**config.mk**
```make
export PLATFORM = asap7
export DESIGN_NAME = hazard_ctrl
export DESIGN_NICKNAME = d
export VERILOG_FILES = /design/src/rtl/hazard_pkg.sv /design/src/rtl/sat_counter.sv /design/src/rtl/hazard_ctrl.sv
export SDC_FILE = /design/constraint.sdc
export NUM_CORES = 1
export LEC_CHECK = 0
export ABC_AREA = 1
export BUFFER_PORTS_ARGS = -buffer_cell BUFx2_ASAP7_75t_R
export CAP_MARGIN = 10
export CELL_PAD_IN_SITES_DETAIL_PLACEMENT = 1
export CELL_PAD_IN_SITES_GLOBAL_PLACEMENT = 2
export CORE_MARGIN = 0.5
export CORE_UTILIZATION = 38
export CORNER = TC
export CTS_BUF_LIST = BUFx8_ASAP7_75t_R
export CTS_CLUSTER_SIZE = 25
export DETAILED_ROUTE_END_ITERATION = 7
export PLACE_DENSITY_LB_ADDON = 0.1
export SLEW_MARGIN = 20
export SYNTH_ARGS = -nofsm -noshare
export SYNTH_HDL_FRONTEND = slang
export SYNTH_SLANG_ARGS = --single-unit
export TNS_END_PERCENT = 30
```
**constraint.sdc**
```tcl
# times in ps, capacitances in fF
create_clock -name clk_i -period 400 [get_ports clk_i]
set_clock_uncertainty 15 [all_clocks]
set_input_delay 0 -clock clk_i [delete_from_list [all_inputs] [get_ports clk_i]]
set_output_delay 0 -clock clk_i [all_outputs]
set_load 10 [all_outputs]
```
**src/rtl/hazard_pkg.sv**
```systemverilog
// Shared definitions for the pipeline hazard controller: FSM state
// encoding and the hard-wired zero register number.
package hazard_pkg;

  typedef enum logic [1:0] {
    ST_RUN      = 2'd0,
    ST_MEM_WAIT = 2'd1,
    ST_HALT     = 2'd2
  } hz_state_t;

  localparam logic [4:0] REG_ZERO = 5'd0;

endpackage : hazard_pkg

```
**src/rtl/sat_counter.sv**
```systemverilog
// Saturating up-counter with synchronous clear.
// Ports: clk_i clock, clr_i synchronous clear (wins over inc_i),
//        inc_i count enable, cnt_o current count (holds at all-ones).
module sat_counter #(
  parameter int unsigned CNT_W = 32
) (
  input  logic             clk_i,
  input  logic             clr_i,
  input  logic             inc_i,
  output logic [CNT_W-1:0] cnt_o
);

  logic [CNT_W-1:0] r_cnt;

  // Stop at all-ones instead of wrapping
  always_ff @(posedge clk_i) begin
    if (clr_i) begin
      r_cnt <= '0;
    end else if (inc_i && (r_cnt != {CNT_W{1'b1}})) begin
      r_cnt <= r_cnt + CNT_W'(1);
    end
  end

  assign cnt_o = r_cnt;

endmodule : sat_counter

```
**src/rtl/hazard_ctrl.sv**
```systemverilog
// Stall/flush controller for the 5-stage pipeline: load-use bubbles,
// whole-pipe freeze on outstanding dcache accesses, IF/ID flush on taken
// branches, sticky dcache timeout and saturating performance counters.
// Ports:
//   clk_i, rst_i (sync, active-high)
//   id_rs_i/id_rt_i/id_uses_rt_i : source registers of the ID instruction
//   ex_memread_i/ex_rt_i         : load in EX and its destination
//   branch_taken_i               : branch resolved taken in ID
//   dcache_req_i/dcache_ready_i  : MEM stage access handshake
//   pc_enable_o, idex_enable_o, idex_bubble_o, pipe_hold_o, ifid_flush_o
//                                : pipeline register controls (Mealy)
//   mem_timeout_o                : sticky dcache timeout flag
//   stall_cycles_o, bubble_count_o : saturating counters
//   state_o                      : FSM state for debug
module hazard_ctrl
  import hazard_pkg::*;
#(
  parameter int unsigned MEM_TIMEOUT = 16,
  parameter int unsigned CNT_W       = 32
) (
  input  logic             clk_i,
  input  logic             rst_i,
  input  logic [4:0]       id_rs_i,
  input  logic [4:0]       id_rt_i,
  input  logic             id_uses_rt_i,
  input  logic             ex_memread_i,
  input  logic [4:0]       ex_rt_i,
  input  logic             branch_taken_i,
  input  logic             dcache_req_i,
  input  logic             dcache_ready_i,
  output logic             pc_enable_o,
  output logic             idex_enable_o,
  output logic             idex_bubble_o,
  output logic             pipe_hold_o,
  output logic             ifid_flush_o,
  output logic             mem_timeout_o,
  output logic [CNT_W-1:0] stall_cycles_o,
  output logic [CNT_W-1:0] bubble_count_o,
  output logic [1:0]       state_o
);

  localparam int unsigned WC_W = (MEM_TIMEOUT == 0) ? 1 : $clog2(MEM_TIMEOUT + 1);
  localparam logic [WC_W-1:0] WC_LAST = WC_W'((MEM_TIMEOUT == 0) ? 0 : (MEM_TIMEOUT - 1));

  hz_state_t       r_state;
  logic [WC_W-1:0] r_wait_cnt;
  logic            r_mem_timeout;

  logic w_load_use;
  logic w_mem_miss;
  logic w_freeze;
  logic w_stall_inc;
  logic w_bubble_inc;

  // Hazard detection; writes to $zero never create a dependency
  always_comb begin
    w_load_use = ex_memread_i && (ex_rt_i != REG_ZERO) &&
                 ((ex_rt_i == id_rs_i) || (id_uses_rt_i && (ex_rt_i == id_rt_i)));
    w_mem_miss = dcache_req_i && !dcache_ready_i;
  end

  // In MEM_WAIT the access is already outstanding, so only ready matters
  always_comb begin
    w_freeze = 1'b0;
    case (r_state)
      ST_RUN:      w_freeze = w_mem_miss;
      ST_MEM_WAIT: w_freeze = !dcache_ready_i;
      default:     w_freeze = 1'b0;
    endcase
  end

  // Mealy control outputs; flush only fires in an unstalled cycle
  always_comb begin
    pc_enable_o   = 1'b1;
    idex_enable_o = 1'b1;
    idex_bubble_o = 1'b0;
    pipe_hold_o   = 1'b0;
    ifid_flush_o  = 1'b0;
    if (rst_i) begin
      idex_bubble_o = 1'b1;
      ifid_flush_o  = 1'b1;
    end else if ((r_state != ST_RUN) && (r_state != ST_MEM_WAIT)) begin
      pc_enable_o   = 1'b0;
      idex_enable_o = 1'b0;
      pipe_hold_o   = 1'b1;
    end else if (w_freeze) begin
      pc_enable_o   = 1'b0;
      idex_enable_o = 1'b0;
      pipe_hold_o   = 1'b1;
    end else if (w_load_use) begin
      pc_enable_o   = 1'b0;
      idex_bubble_o = 1'b1;
    end else begin
      ifid_flush_o  = branch_taken_i;
    end
  end

  // State, wait counter and sticky timeout
  always_ff @(posedge clk_i) begin
    if (rst_i) begin
      r_state       <= ST_RUN;
      r_wait_cnt    <= '0;
      r_mem_timeout <= 1'b0;
    end else begin
      case (r_state)
        ST_RUN: begin
          if (w_mem_miss) begin
            r_state    <= ST_MEM_WAIT;
            r_wait_cnt <= WC_W'(1);
          end
        end
        ST_MEM_WAIT: begin
          if (dcache_ready_i) begin
            r_state    <= ST_RUN;
            r_wait_cnt <= '0;
          end else if ((MEM_TIMEOUT != 0) && (r_wait_cnt >= WC_LAST)) begin
            r_state       <= ST_HALT;
            r_mem_timeout <= 1'b1;
          end else begin
            r_wait_cnt <= r_wait_cnt + WC_W'(1);
          end
        end
        ST_HALT: begin
          r_state <= ST_HALT;
        end
        default: begin
          r_state    <= ST_RUN;
          r_wait_cnt <= '0;
        end
      endcase
    end
  end

  // HALT stalls are not counted; reset-time bubbles are not counted
  assign w_stall_inc  = !pc_enable_o && (r_state != ST_HALT);
  assign w_bubble_inc = idex_bubble_o && !rst_i;

  sat_counter #(.CNT_W(CNT_W)) u_stall_cnt (
    .clk_i (clk_i),
    .clr_i (rst_i),
    .inc_i (w_stall_inc),
    .cnt_o (stall_cycles_o)
  );

  sat_counter #(.CNT_W(CNT_W)) u_bubble_cnt (
    .clk_i (clk_i),
    .clr_i (rst_i),
    .inc_i (w_bubble_inc),
    .cnt_o (bubble_count_o)
  );

  assign mem_timeout_o = r_mem_timeout;
  assign state_o       = r_state;

endmodule : hazard_ctrl

```
==> results of run 1 <==
sequential cells by signal (all words and copies together), names as in the netlist:
signal,cells
u_bubble_cnt.cnt_o,32
u_stall_cnt.cnt_o,32
r_wait_cnt,5
state_o,2
mem_timeout_o,1
Yosys cell counts:
library cell	instances
OR3x1	5
INVx1	85
DFFHQNx1	72
NAND3x1	29
AND4x1	6
OR2x2	1
AND3x1	22
OAI21x1	52
INVx2	4
NOR3x2	1
AOI21x1	65
AO21x1	6
XNOR2x2	1
AND2x2	33
NAND3x2	1
NAND2x2	2
XOR2x2	54
NOR3x1	8
BUFx6f	5
NOR2x2	12
OA21x2	5
OA211x2	1
NAND2x1	71
BUFx2	16
INVx3	1
OR4x1	2
NOR2x1	71
BUFx3	5
routing by layer:
metal	global-route usage, %	part of all wire (%)	wire [um]	up-vias
M7	0	0	0	-
M6	0	0	0	0
M5	1.79	3.0	48	0
M4	3.07	5.5	88	69
M3	18.5	52	819	161
M2	18.4	40	632	2910
M1	-	-	-	2205
logic make-up (layout without fill, tap and decap cells):
| family | count (synthesis) | after routing | synth area share (%) |
|---|---|---|---|
| AND/OR/NAND/NOR | 264 | 264 | 34.7 |
| AO/OA/AOI/OAI | 129 | 129 | 18.9 |
| buffers and inverters | 116 | 221 | 8.14 |
| flip-flops | 72 | 72 | 26.9 |
| XOR/XNOR | 55 | 55 | 11.3 |
per-stage QoR:
| stage | instances | utilization (%) | worst slack [ps] | hold slack [ps] | power, W |
|---|---|---|---|---|---|
| after detailed placement | 819 | 43.4 | 31.7 | 7.15 | 0.000350 |
| after floorplan | 636 | - | 9.31 | -2.31 | 0.000334 |
| after global routing | 845 | 44.8 | 10.0 | 7.91 | 0.000535 |
| after global placement | 819 | 43.4 | 36.7 | 7.45 | 0.000349 |
| after CTS | 845 | 44.8 | 27.0 | 5.07 | 0.000524 |
| final | 845 | 44.8 | 29.3 | 7.98 | 0.000519 |
final cells by class:
type                       instances  area (um^2)  area share (%)
tap                              104         3.03            3.38
sequential                        72         21.0            23.4
clock inverter                     6        0.408           0.455
multi-input combinational        448         50.8            56.5
inverter                          90         4.04            4.50
timing repair buffer             115         8.79            9.79
clock buffer                      10         1.75            1.95
worst min-delay path: cells and delay by family:
kind,cells,cell delay (ps)
buffers and inverters,4,65
AND/OR/NAND/NOR,1,16
AO/OA/AOI/OAI,1,9
how the worst max path moves through the flow:
stage / to / from / depth (start not counted) / slack [ps]
global placement: u_bubble_cnt.cnt_o[8]$_SDFFE_PP0P_ / u_bubble_cnt.cnt_o[0]$_SDFFE_PP0P_ / 10 / 37
CTS: u_bubble_cnt.cnt_o[7]$_SDFFE_PP0P_ / u_bubble_cnt.cnt_o[0]$_SDFFE_PP0P_ / 9 / 27
detailed placement: u_bubble_cnt.cnt_o[7]$_SDFFE_PP0P_ / u_bubble_cnt.cnt_o[0]$_SDFFE_PP0P_ / 9 / 32
finish: u_bubble_cnt.cnt_o[16]$_SDFFE_PP0P_ / u_bubble_cnt.cnt_o[0]$_SDFFE_PP0P_ / 9 / 29
global route: u_bubble_cnt.cnt_o[12]$_SDFFE_PP0P_ / u_bubble_cnt.cnt_o[0]$_SDFFE_PP0P_ / 9 / 10
floorplan: u_stall_cnt.cnt_o[30]$_SDFFE_PP0P_ / state_o[0]$_SDFFE_PP0P_ / 9 / 9
where the power goes:
| group | total [W] | switching [W] | internal, W | leakage (nW) |
|---|---|---|---|---|
| Combinational | 0.000114 | 0.0000752 | 0.0000389 | 61.9 |
| Clock | 0.000175 | 0.0000855 | 0.0000897 | 2.80 |
| Sequential | 0.000230 | 0.00000747 | 0.000222 | 15.8 |
what timing repair did:
action	in CTS	in global routing
hold buffers	10	0
setup buffers	0	0
hold endpoints to repair	18	0
==> results_dict.tcl, run 1 <==
set metrics [dict create \
    hold_end "state_o[0]$_SDFFE_PP0P_" \
    hold_violations 0 \
    wire_per_inst_um 1.88 \
    clock-sinks 72 \
    overflow 0 \
    cts_buffers 9 \
    tightest_slew_ps 151 \
    start_kind "register" \
    clkTransAtPathRegs_ps 17 \
    slowest_stage "DFFHQNx1" \
    yosysUniqueCellTypes 28 \
    synth_top_cell_by_area "DFFHQNx1" \
    yosys_warnings 1 \
    cp_num_buf_inv 1 \
    die_area_um2 235 \
    drc 0 \
    power.leakage_nw 80.5 \
    crit_path_max_incr_delay_ps 62 \
    die_w_um 15.3 \
    clock_latency_ps 55 \
    yosysSeqAreaShare_pct 26.9 \
    grt_max_degree 33 \
    grt_usage_pct 8.63 \
    r2r_slack_ps 29 \
    root_buffer "BUFx8" \
    start_util_pct 39.0 \
    crit_family "simple AND/OR/NAND/NOR gates" \
    peakVddDrop_mv 2.10 \
    fill_cells 1351 \
    slew_violations 0 \
    rsz0062_at_grt "no" \
    layout_commonest_cell "BUFx2" \
    synth.avg_cell_area_um2 0.123 \
    cp_max_fo 30 \
    wirelength_mm 1.59 \
    ant_nets 0 \
    die_h_um 15.3 \
    period_share_pct 92.7 \
    cts.repair.resized 0 \
    max_freq_mhz 2700 \
    endpoint_kind "register" \
    hold_depth 6 \
    post-route-min-period_ps 371 \
    hold_start "dcache_ready_i" \
    core.rowCount 52 \
    cp_common_cell "NOR2x1" \
    synth_area_leaders "DFFHQNx1, XOR2x2, AOI21x1, NAND2x1, NOR2x1" \
    area_delta_synth_final_pct 14.9 \
    cts_buffer_depth 2 \
    port_buffers 93 \
    cp_cell_sequence "NOR2x1 -> NAND2x1 -> NOR2x1 -> AND2x2 -> NAND3x1 -> NOR3x1 -> BUFx3 -> OAI21x1 -> AOI21x1" \
    yosysTopAreaCellShare_pct 26.9 \
    totalNegativeSetupSlack_ps 0 \
    slew_headroom_pct 52.9 \
    syn_nets 658 \
    grt_pass1_wl_mm 2.59 \
    grt_pass1_vias 5474 \
    layout_common_cells "BUFx2, INVx1, DFFHQNx1" \
    cts_tree "done" \
    r2r-end "u_bubble_cnt.cnt_o[16]$_SDFFE_PP0P_" \
    cp.required_ps 430 \
    nNetsFinal 758 \
    hold_path.class "in2reg" \
    drv_cap 0 \
    status "finished clean" \
    postPlaceCellArea_um2 86.9 \
    r2r_start "u_bubble_cnt.cnt_o[0]$_SDFFE_PP0P_" \
    synth_cells 636 \
    powerDensity_mw_per_mm2 5780 \
    crit_type "reg2reg" \
    routed_via_density 6.33 \
    synth_area_um2 78.1 \
    setup_viol 0 \
    num_io_pins 94 \
    place_hpwl_mm 1.18 \
    reg2reg_depth 9 \
    design_area_um2 89.8 \
    htree_levels 3 \
    layout-drive-gt1-share_pct 33.5 \
    vias 5345 \
    antenna_cells 0 \
    design.core.area_um2 200 \
    place.gp.congestion 0.536 \
    cp.arrival_ps 401 \
    synth-seq-cells 72 \
    drt_iter0_drc 46 \
    dr.pass1.iters 2 \
]
Power figures use the tool's default switching activity.
==> run 2, diff against run 1 <==
--- a/config.mk
+++ b/config.mk
@@ -11,14 +11,17 @@
 export CELL_PAD_IN_SITES_DETAIL_PLACEMENT = 1
 export CELL_PAD_IN_SITES_GLOBAL_PLACEMENT = 2
 export CORE_MARGIN = 0.5
-export CORE_UTILIZATION = 38
+export CORE_UTILIZATION = 37
 export CORNER = TC
 export CTS_BUF_LIST = BUFx8_ASAP7_75t_R
 export CTS_CLUSTER_SIZE = 25
 export DETAILED_ROUTE_END_ITERATION = 7
+export HOLD_SLACK_MARGIN = 2.0
 export PLACE_DENSITY_LB_ADDON = 0.1
 export SLEW_MARGIN = 20
 export SYNTH_ARGS = -nofsm -noshare
 export SYNTH_HDL_FRONTEND = slang
+export SYNTH_HIERARCHICAL = 1
+export SYNTH_MINIMUM_KEEP_SIZE = 0
 export SYNTH_SLANG_ARGS = --single-unit
 export TNS_END_PERCENT = 30
==> run 2 against run 1 <==
Critical path depth rose by 2. Sequential power decreased by 4%. Flip-flop and latch count unchanged. Final cell count rose by 14%. Clock power up 11%. Synthesized cell count is 16% higher. Total power shrank 5.1%. Non-clock buffer count unchanged. Sequential share of layout area is 1.3 points lower. Largest cell class unchanged.
==> results_dict.tcl, run 2 <==
set metrics [dict create \
    status "finished clean" \
    yosys_warnings 34 \
    core.rowCount 55 \
    dr.pass1.iters 4 \
    synth_area_leaders "DFFHQNx1, NOR2x1, NAND2x1, OAI21x1, AOI21x1" \
    dp_slack_ps 19.3 \
    layout_commonest_cell "NOR2x1" \
    power.leakage_nw 81.0 \
    synth-seq-cells 72 \
    area_delta_synth_final_pct 14.8 \
    crit_type "reg2reg" \
    start_kind "register" \
    synth_cells 740 \
    synth_top_cell_by_area "DFFHQNx1" \
    setup_viol 0 \
    ys.flop_type "DFFHQNx1" \
    tightest_slew_ps 117 \
    hold_violations 0 \
    slew_violations 0 \
    rsz0062_at_grt "no" \
    clkTransAtPathRegs_ps 16 \
    r2r_slack_ps 26 \
    grt_pass1_wl_mm 3.07 \
    syn_nets 762 \
    clock-sinks 72 \
    cp_max_fo 7 \
    wirelength_mm 1.93 \
    cp.required_ps 429 \
    synth_comb_area_leader "simple AND/OR/NAND/NOR gates" \
    synth_xor_area_share_pct 3.87 \
    ant_nets 0 \
    cts_buffers 9 \
    yosysUniqueCellTypes 29 \
    synth.avg_cell_area_um2 0.112 \
    drc 0 \
    clock_latency_ps 55 \
    slew_headroom_pct 63.4 \
    ys_top_cells_by_count "NOR2x1, INVx1, NAND2x1" \
    layout-drive-gt1-share_pct 29.5 \
    peakVddDrop_mv 1.63 \
    synthSimpleGateAreaFrac_pct 41.8 \
    drv_cap 0 \
    wl_m2_um 885 \
    layout_common_cells "NOR2x1, INVx1, BUFx2" \
    r2r-end "u_stall_cnt/cnt_o[8]$_SDFFE_PP0P_" \
    overflow 0 \
    wl_m3_um 890 \
    htree_levels 3 \
    num_io_pins 94 \
    wire_per_inst_um 2.01 \
    grt_max_degree 24 \
    powerDensity_mw_per_mm2 5170 \
    yosysSeqAreaShare_pct 25.3 \
    fin_ws_ps 25.6 \
    hold_depth 5 \
    grt_pass1_vias 6093 \
    async_flop_share_pct 0 \
    hold_end "state_o[1]$_SDFFE_PP0P_" \
    cp.arrival_ps 404 \
    yosysTopAreaCellShare_pct 25.3 \
    nNetsFinal 869 \
    fin_util_pct 43.0 \
    die_w_um 16.0 \
    hold_path.class "in2reg" \
    synth_compound_area_share_pct 20.4 \
    r2r_start "state_o[1]$_SDFFE_PP0P_" \
    antenna_cells 0 \
    vias 6148 \
    dr_wl_m4_um 112 \
    port_buffers 93 \
    hold_start "dcache_ready_i" \
    post-route-min-period_ps 374 \
    place.gp.congestion 0.564 \
    die_h_um 16.0 \
    start_util_pct 37.5 \
    drt_iter0_drc 60 \
    cts_buffer_depth 2 \
    routed_via_density 6.39 \
    max_freq_mhz 2670 \
    synth_fa_ha_area_share_pct 0 \
    root_buffer "BUFx8" \
    period_share_pct 93.6 \
    grt_usage_pct 9.37 \
    totalNegativeSetupSlack_ps 0 \
    cts_tree "done" \
    place_hpwl_mm 1.57 \
    reg2reg_depth 11 \
    design.core.area_um2 221 \
    endpoint_kind "register" \
    synth_area_um2 82.9 \
    die_area_um2 255 \
    yosysMostFrequentCell "NOR2x1" \
]
[run 2: layout make-up]
class	instances	area [um^2]
Multi-Input combinational cell	535	54.9
Tap cell	110	3.21
Timing Repair Buffer	115	8.57
Clock buffer	12	2.10
Clock inverter	4	0.321
Fill cell	1514	126
Sequential cell	72	21.0
Inverter	114	5.15
[run 2: critical path, cell delays in order, from the launching register on]
cell      delay, ps
DFFHQNx1         78
NAND2x2          29
AO21x2           29
NAND2x2          15
NOR2x2           18
INVx4             9
AOI21x1          32
BUFx3            36
AND2x2           25
OAI21x1          28
NAND2x1          19
AND3x1           26
[run 2: worst max-delay path by stage]
stage	startpoint	end	slack, ps	cells past startpoint
2_1_floorplan	state_o[0]$_SDFFE_PP0P_	u_stall_cnt/cnt_o[25]$_SDFFE_PP0P_	0.2	14
3_3_place_gp	state_o[1]$_SDFFE_PP0P_	u_stall_cnt/cnt_o[8]$_SDFFE_PP0P_	30	11
3_5_place_dp	state_o[1]$_SDFFE_PP0P_	u_stall_cnt/cnt_o[8]$_SDFFE_PP0P_	19	11
4_1_cts	state_o[1]$_SDFFE_PP0P_	u_stall_cnt/cnt_o[8]$_SDFFE_PP0P_	25	11
5_1_grt	state_o[1]$_SDFFE_PP0P_	u_stall_cnt/cnt_o[8]$_SDFFE_PP0P_	9	11
6_report	state_o[1]$_SDFFE_PP0P_	u_stall_cnt/cnt_o[8]$_SDFFE_PP0P_	26	11
[run 2: repair_timing]
action | 4_1_cts | 5_1_grt
endpoints found under the hold margin | 9 | 0
setup buffers | 0 | 0
resized for setup | 0 | 0
hold buffers | 9 | 0
[run 2: report_power, final]
part           switching [W]  internal [W]
clock              0.0000881      0.000106
combinational      0.0000497     0.0000286
sequential        0.00000356      0.000217
total               0.000141      0.000351
[run 2: metal layers]
metal	vias to the layer above	track usage, %	share of wire (%)
M4	57	2.67	5.8
M5	2	2.48	2.2
M2	3361	22.8	46
M1	2514	-	-
M6	2	0	0
M7	-	0	0.052
M3	212	17.8	46
[run 2: per-stage QoR]
stage / instance area [um^2] / instances / hold slack (ps) / power [W]
floorplan: 83.2 / 740 / -2.23 / 0.000293
global placement: 92.2 / 937 / 18.8 / 0.000304
detailed placement: 92.2 / 937 / 19.3 / 0.000305
CTS: 95.2 / 962 / 2.62 / 0.000496
global route: 95.2 / 962 / 5.47 / 0.000507
finish: 95.2 / 962 / 4.54 / 0.000493
[run 2: logic make-up (layout without fill, tap and decap cells)]
| kind of cell | count (synthesis) | after routing |
|---|---|---|
| and+or+nand+nor | 362 | 362 |
| AOI/OAI and AO/OA | 153 | 153 |
| buffers and inverters | 133 | 245 |
| DFF | 72 | 72 |
| xor gates and xnor gates | 20 | 20 |
==> run 3, diff against run 2 <==
--- a/config.mk
+++ b/config.mk
@@ -10,7 +10,7 @@
 export CAP_MARGIN = 10
 export CELL_PAD_IN_SITES_DETAIL_PLACEMENT = 1
 export CELL_PAD_IN_SITES_GLOBAL_PLACEMENT = 2
-export CORE_MARGIN = 0.5
+export CORE_MARGIN = 1
 export CORE_UTILIZATION = 37
 export CORNER = TC
 export CTS_BUF_LIST = BUFx8_ASAP7_75t_R
==> run 3 against run 2 <==
Clock power is 11% lower. Critical endpoint unchanged. Register-to-register slack got worse by 7 ps. Clock-buffer cell count is 2 lower. Worst setup slack got worse by 7.0 ps.
==> results_dict.tcl, run 3 (same netlist as run 2, synthesis figures left out) <==
set metrics [dict create \
    status "finished clean" \
    cp_common_cell "NAND2x2" \
    core.rowCount 55 \
    stdcell_count 966 \
    fin_hold_ws_ps 8.74 \
    cp.arrival_ps 408 \
    hold_path.class "in2reg" \
    drc 0 \
    grt_max_degree 24 \
    setup_viol 0 \
    cts_buffers 9 \
    tightest_slew_ps 113 \
    grt_pass1_wl_mm 3.14 \
    period_share_pct 95.4 \
    dr.pass1.iters 2 \
    die_h_um 17.0 \
    layout-drive-gt1-share_pct 29.4 \
    clkTransAtPathRegs_ps 15 \
    dp.cells 937 \
    cp_cell_sequence "NAND2x2 -> AO21x2 -> NAND2x2 -> NOR2x2 -> INVx4 -> AOI21x1 -> BUFx3 -> AND2x2 -> OAI21x1 -> NAND2x1 -> AND3x1" \
    overflow 0 \
    crit_path_max_incr_delay_ps 77 \
    powerDensity_mw_per_mm2 4970 \
    cp.required_ps 427 \
    vias 6212 \
    design.core.area_um2 221 \
    routed_via_density 6.43 \
    nNetsFinal 873 \
    htree_levels 3 \
    fin_util_pct 43.1 \
    crit_type "reg2reg" \
    slowest_stage "DFFHQNx1" \
    cts_buffer_depth 2 \
    root_buffer "BUFx8" \
    drt_iter0_drc 97 \
    ant_nets 0 \
    clock-sinks 72 \
    rsz0062_at_grt "no" \
    area_delta_synth_final_pct 15.0 \
    power.leakage_nw 81.3 \
    cts.repair.resized 0 \
    cts_tree "done" \
    slew_headroom_pct 64.6 \
    clock_latency_ps 54 \
    place_hpwl_mm 1.62 \
    hold_violations 0 \
    max_freq_mhz 2620 \
    num_io_pins 94 \
    post-route-min-period_ps 381 \
    wire_per_inst_um 2.06 \
    start_util_pct 37.5 \
    start_kind "register" \
    layout_commonest_cell "NOR2x1" \
    die_area_um2 288 \
    layout_common_cells "NOR2x1, INVx1, BUFx2" \
    place.gp.congestion 0.590 \
    grt_pass1_vias 6133 \
    slew_violations 0 \
    fill_cells 1531 \
    cp_max_fo 7 \
    totalNegativeSetupSlack_ps 0 \
    grt_usage_pct 8.66 \
    peakVddDrop_mv 1.67 \
    antenna_cells 0 \
    drv_cap 0 \
    endpoint_kind "register" \
    port_buffers 93 \
    wirelength_mm 1.99 \
    die_w_um 17.0 \
]
## run 3: where the power goes
part	internal [W]	total (W)	leakage, nW	switching (W)
logic	0.0000306	0.0000811	62.9	0.0000503
registers	0.000217	0.000221	15.8	0.00000358
clock network	0.0000885	0.000172	2.67	0.0000837
total	0.000336	0.000474	81.3	0.000138
## run 3: final cells by class
type	instances	area (um^2)	share of cell area, %
clock buffer	10	1.75	1.83
clock inverter	6	0.335	0.352
inverter	114	5.15	5.40
multi-input combinational	535	54.9	57.6
sequential	72	21.0	22.0
tap	110	3.21	3.36
timing repair buffer	119	9.03	9.46
## run 3: per-stage QoR
stage / area, um^2 / worst slack [ps] / power (W)
6_report: 95.4 / 18.6 / 0.000474
3_5_place_dp: 92.2 / 14.5 / 0.000306
5_1_grt: 95.4 / 5.08 / 0.000488
3_3_place_gp: 92.2 / 26.1 / 0.000305
4_1_cts: 95.0 / 4.75 / 0.000477
2_1_floorplan: 83.2 / 0.228 / 0.000293
## run 3: per-layer routing
metal | vias up | wire length, um | GRT usage (%)
M7 | - | 0 | 0
M6 | 0 | 0 | 0
M5 | 0 | 51 | 2.31
M4 | 53 | 128 | 2.23
M3 | 232 | 903 | 16.3
M2 | 3405 | 909 | 21.4
M1 | 2522 | - | -
## run 3: worst paths after layout
check,start,end,slack (ps),depth (start not counted)
setup / recovery,state_o[1]$_SDFFE_PP0P_,u_stall_cnt/cnt_o[8]$_SDFFE_PP0P_,19,11
hold / removal,dcache_ready_i,state_o[1]$_SDFFE_PP0P_,9,5
setup reg to reg,state_o[1]$_SDFFE_PP0P_,u_stall_cnt/cnt_o[8]$_SDFFE_PP0P_,19,11
hold reg to reg,r_wait_cnt[3]$_SDFFE_PP0P_,r_wait_cnt[3]$_SDFFE_PP0P_,38,1
## run 3: what timing repair did
item | 4_1_cts | 5_1_grt
endpoints found under the hold margin | 9 | 0
setup buffers | 0 | 3
endpoints found under the setup margin | 0 | 1
hold buffers | 10 | 0
## run 3: critical path: cells and delay by family (launching register included)
family | cells | cell delay, ps
AO/OA/AOI/OAI | 3 | 92
buffers and inverters | 2 | 46
flip-flops | 1 | 77
AND/OR/NAND/NOR | 6 | 134
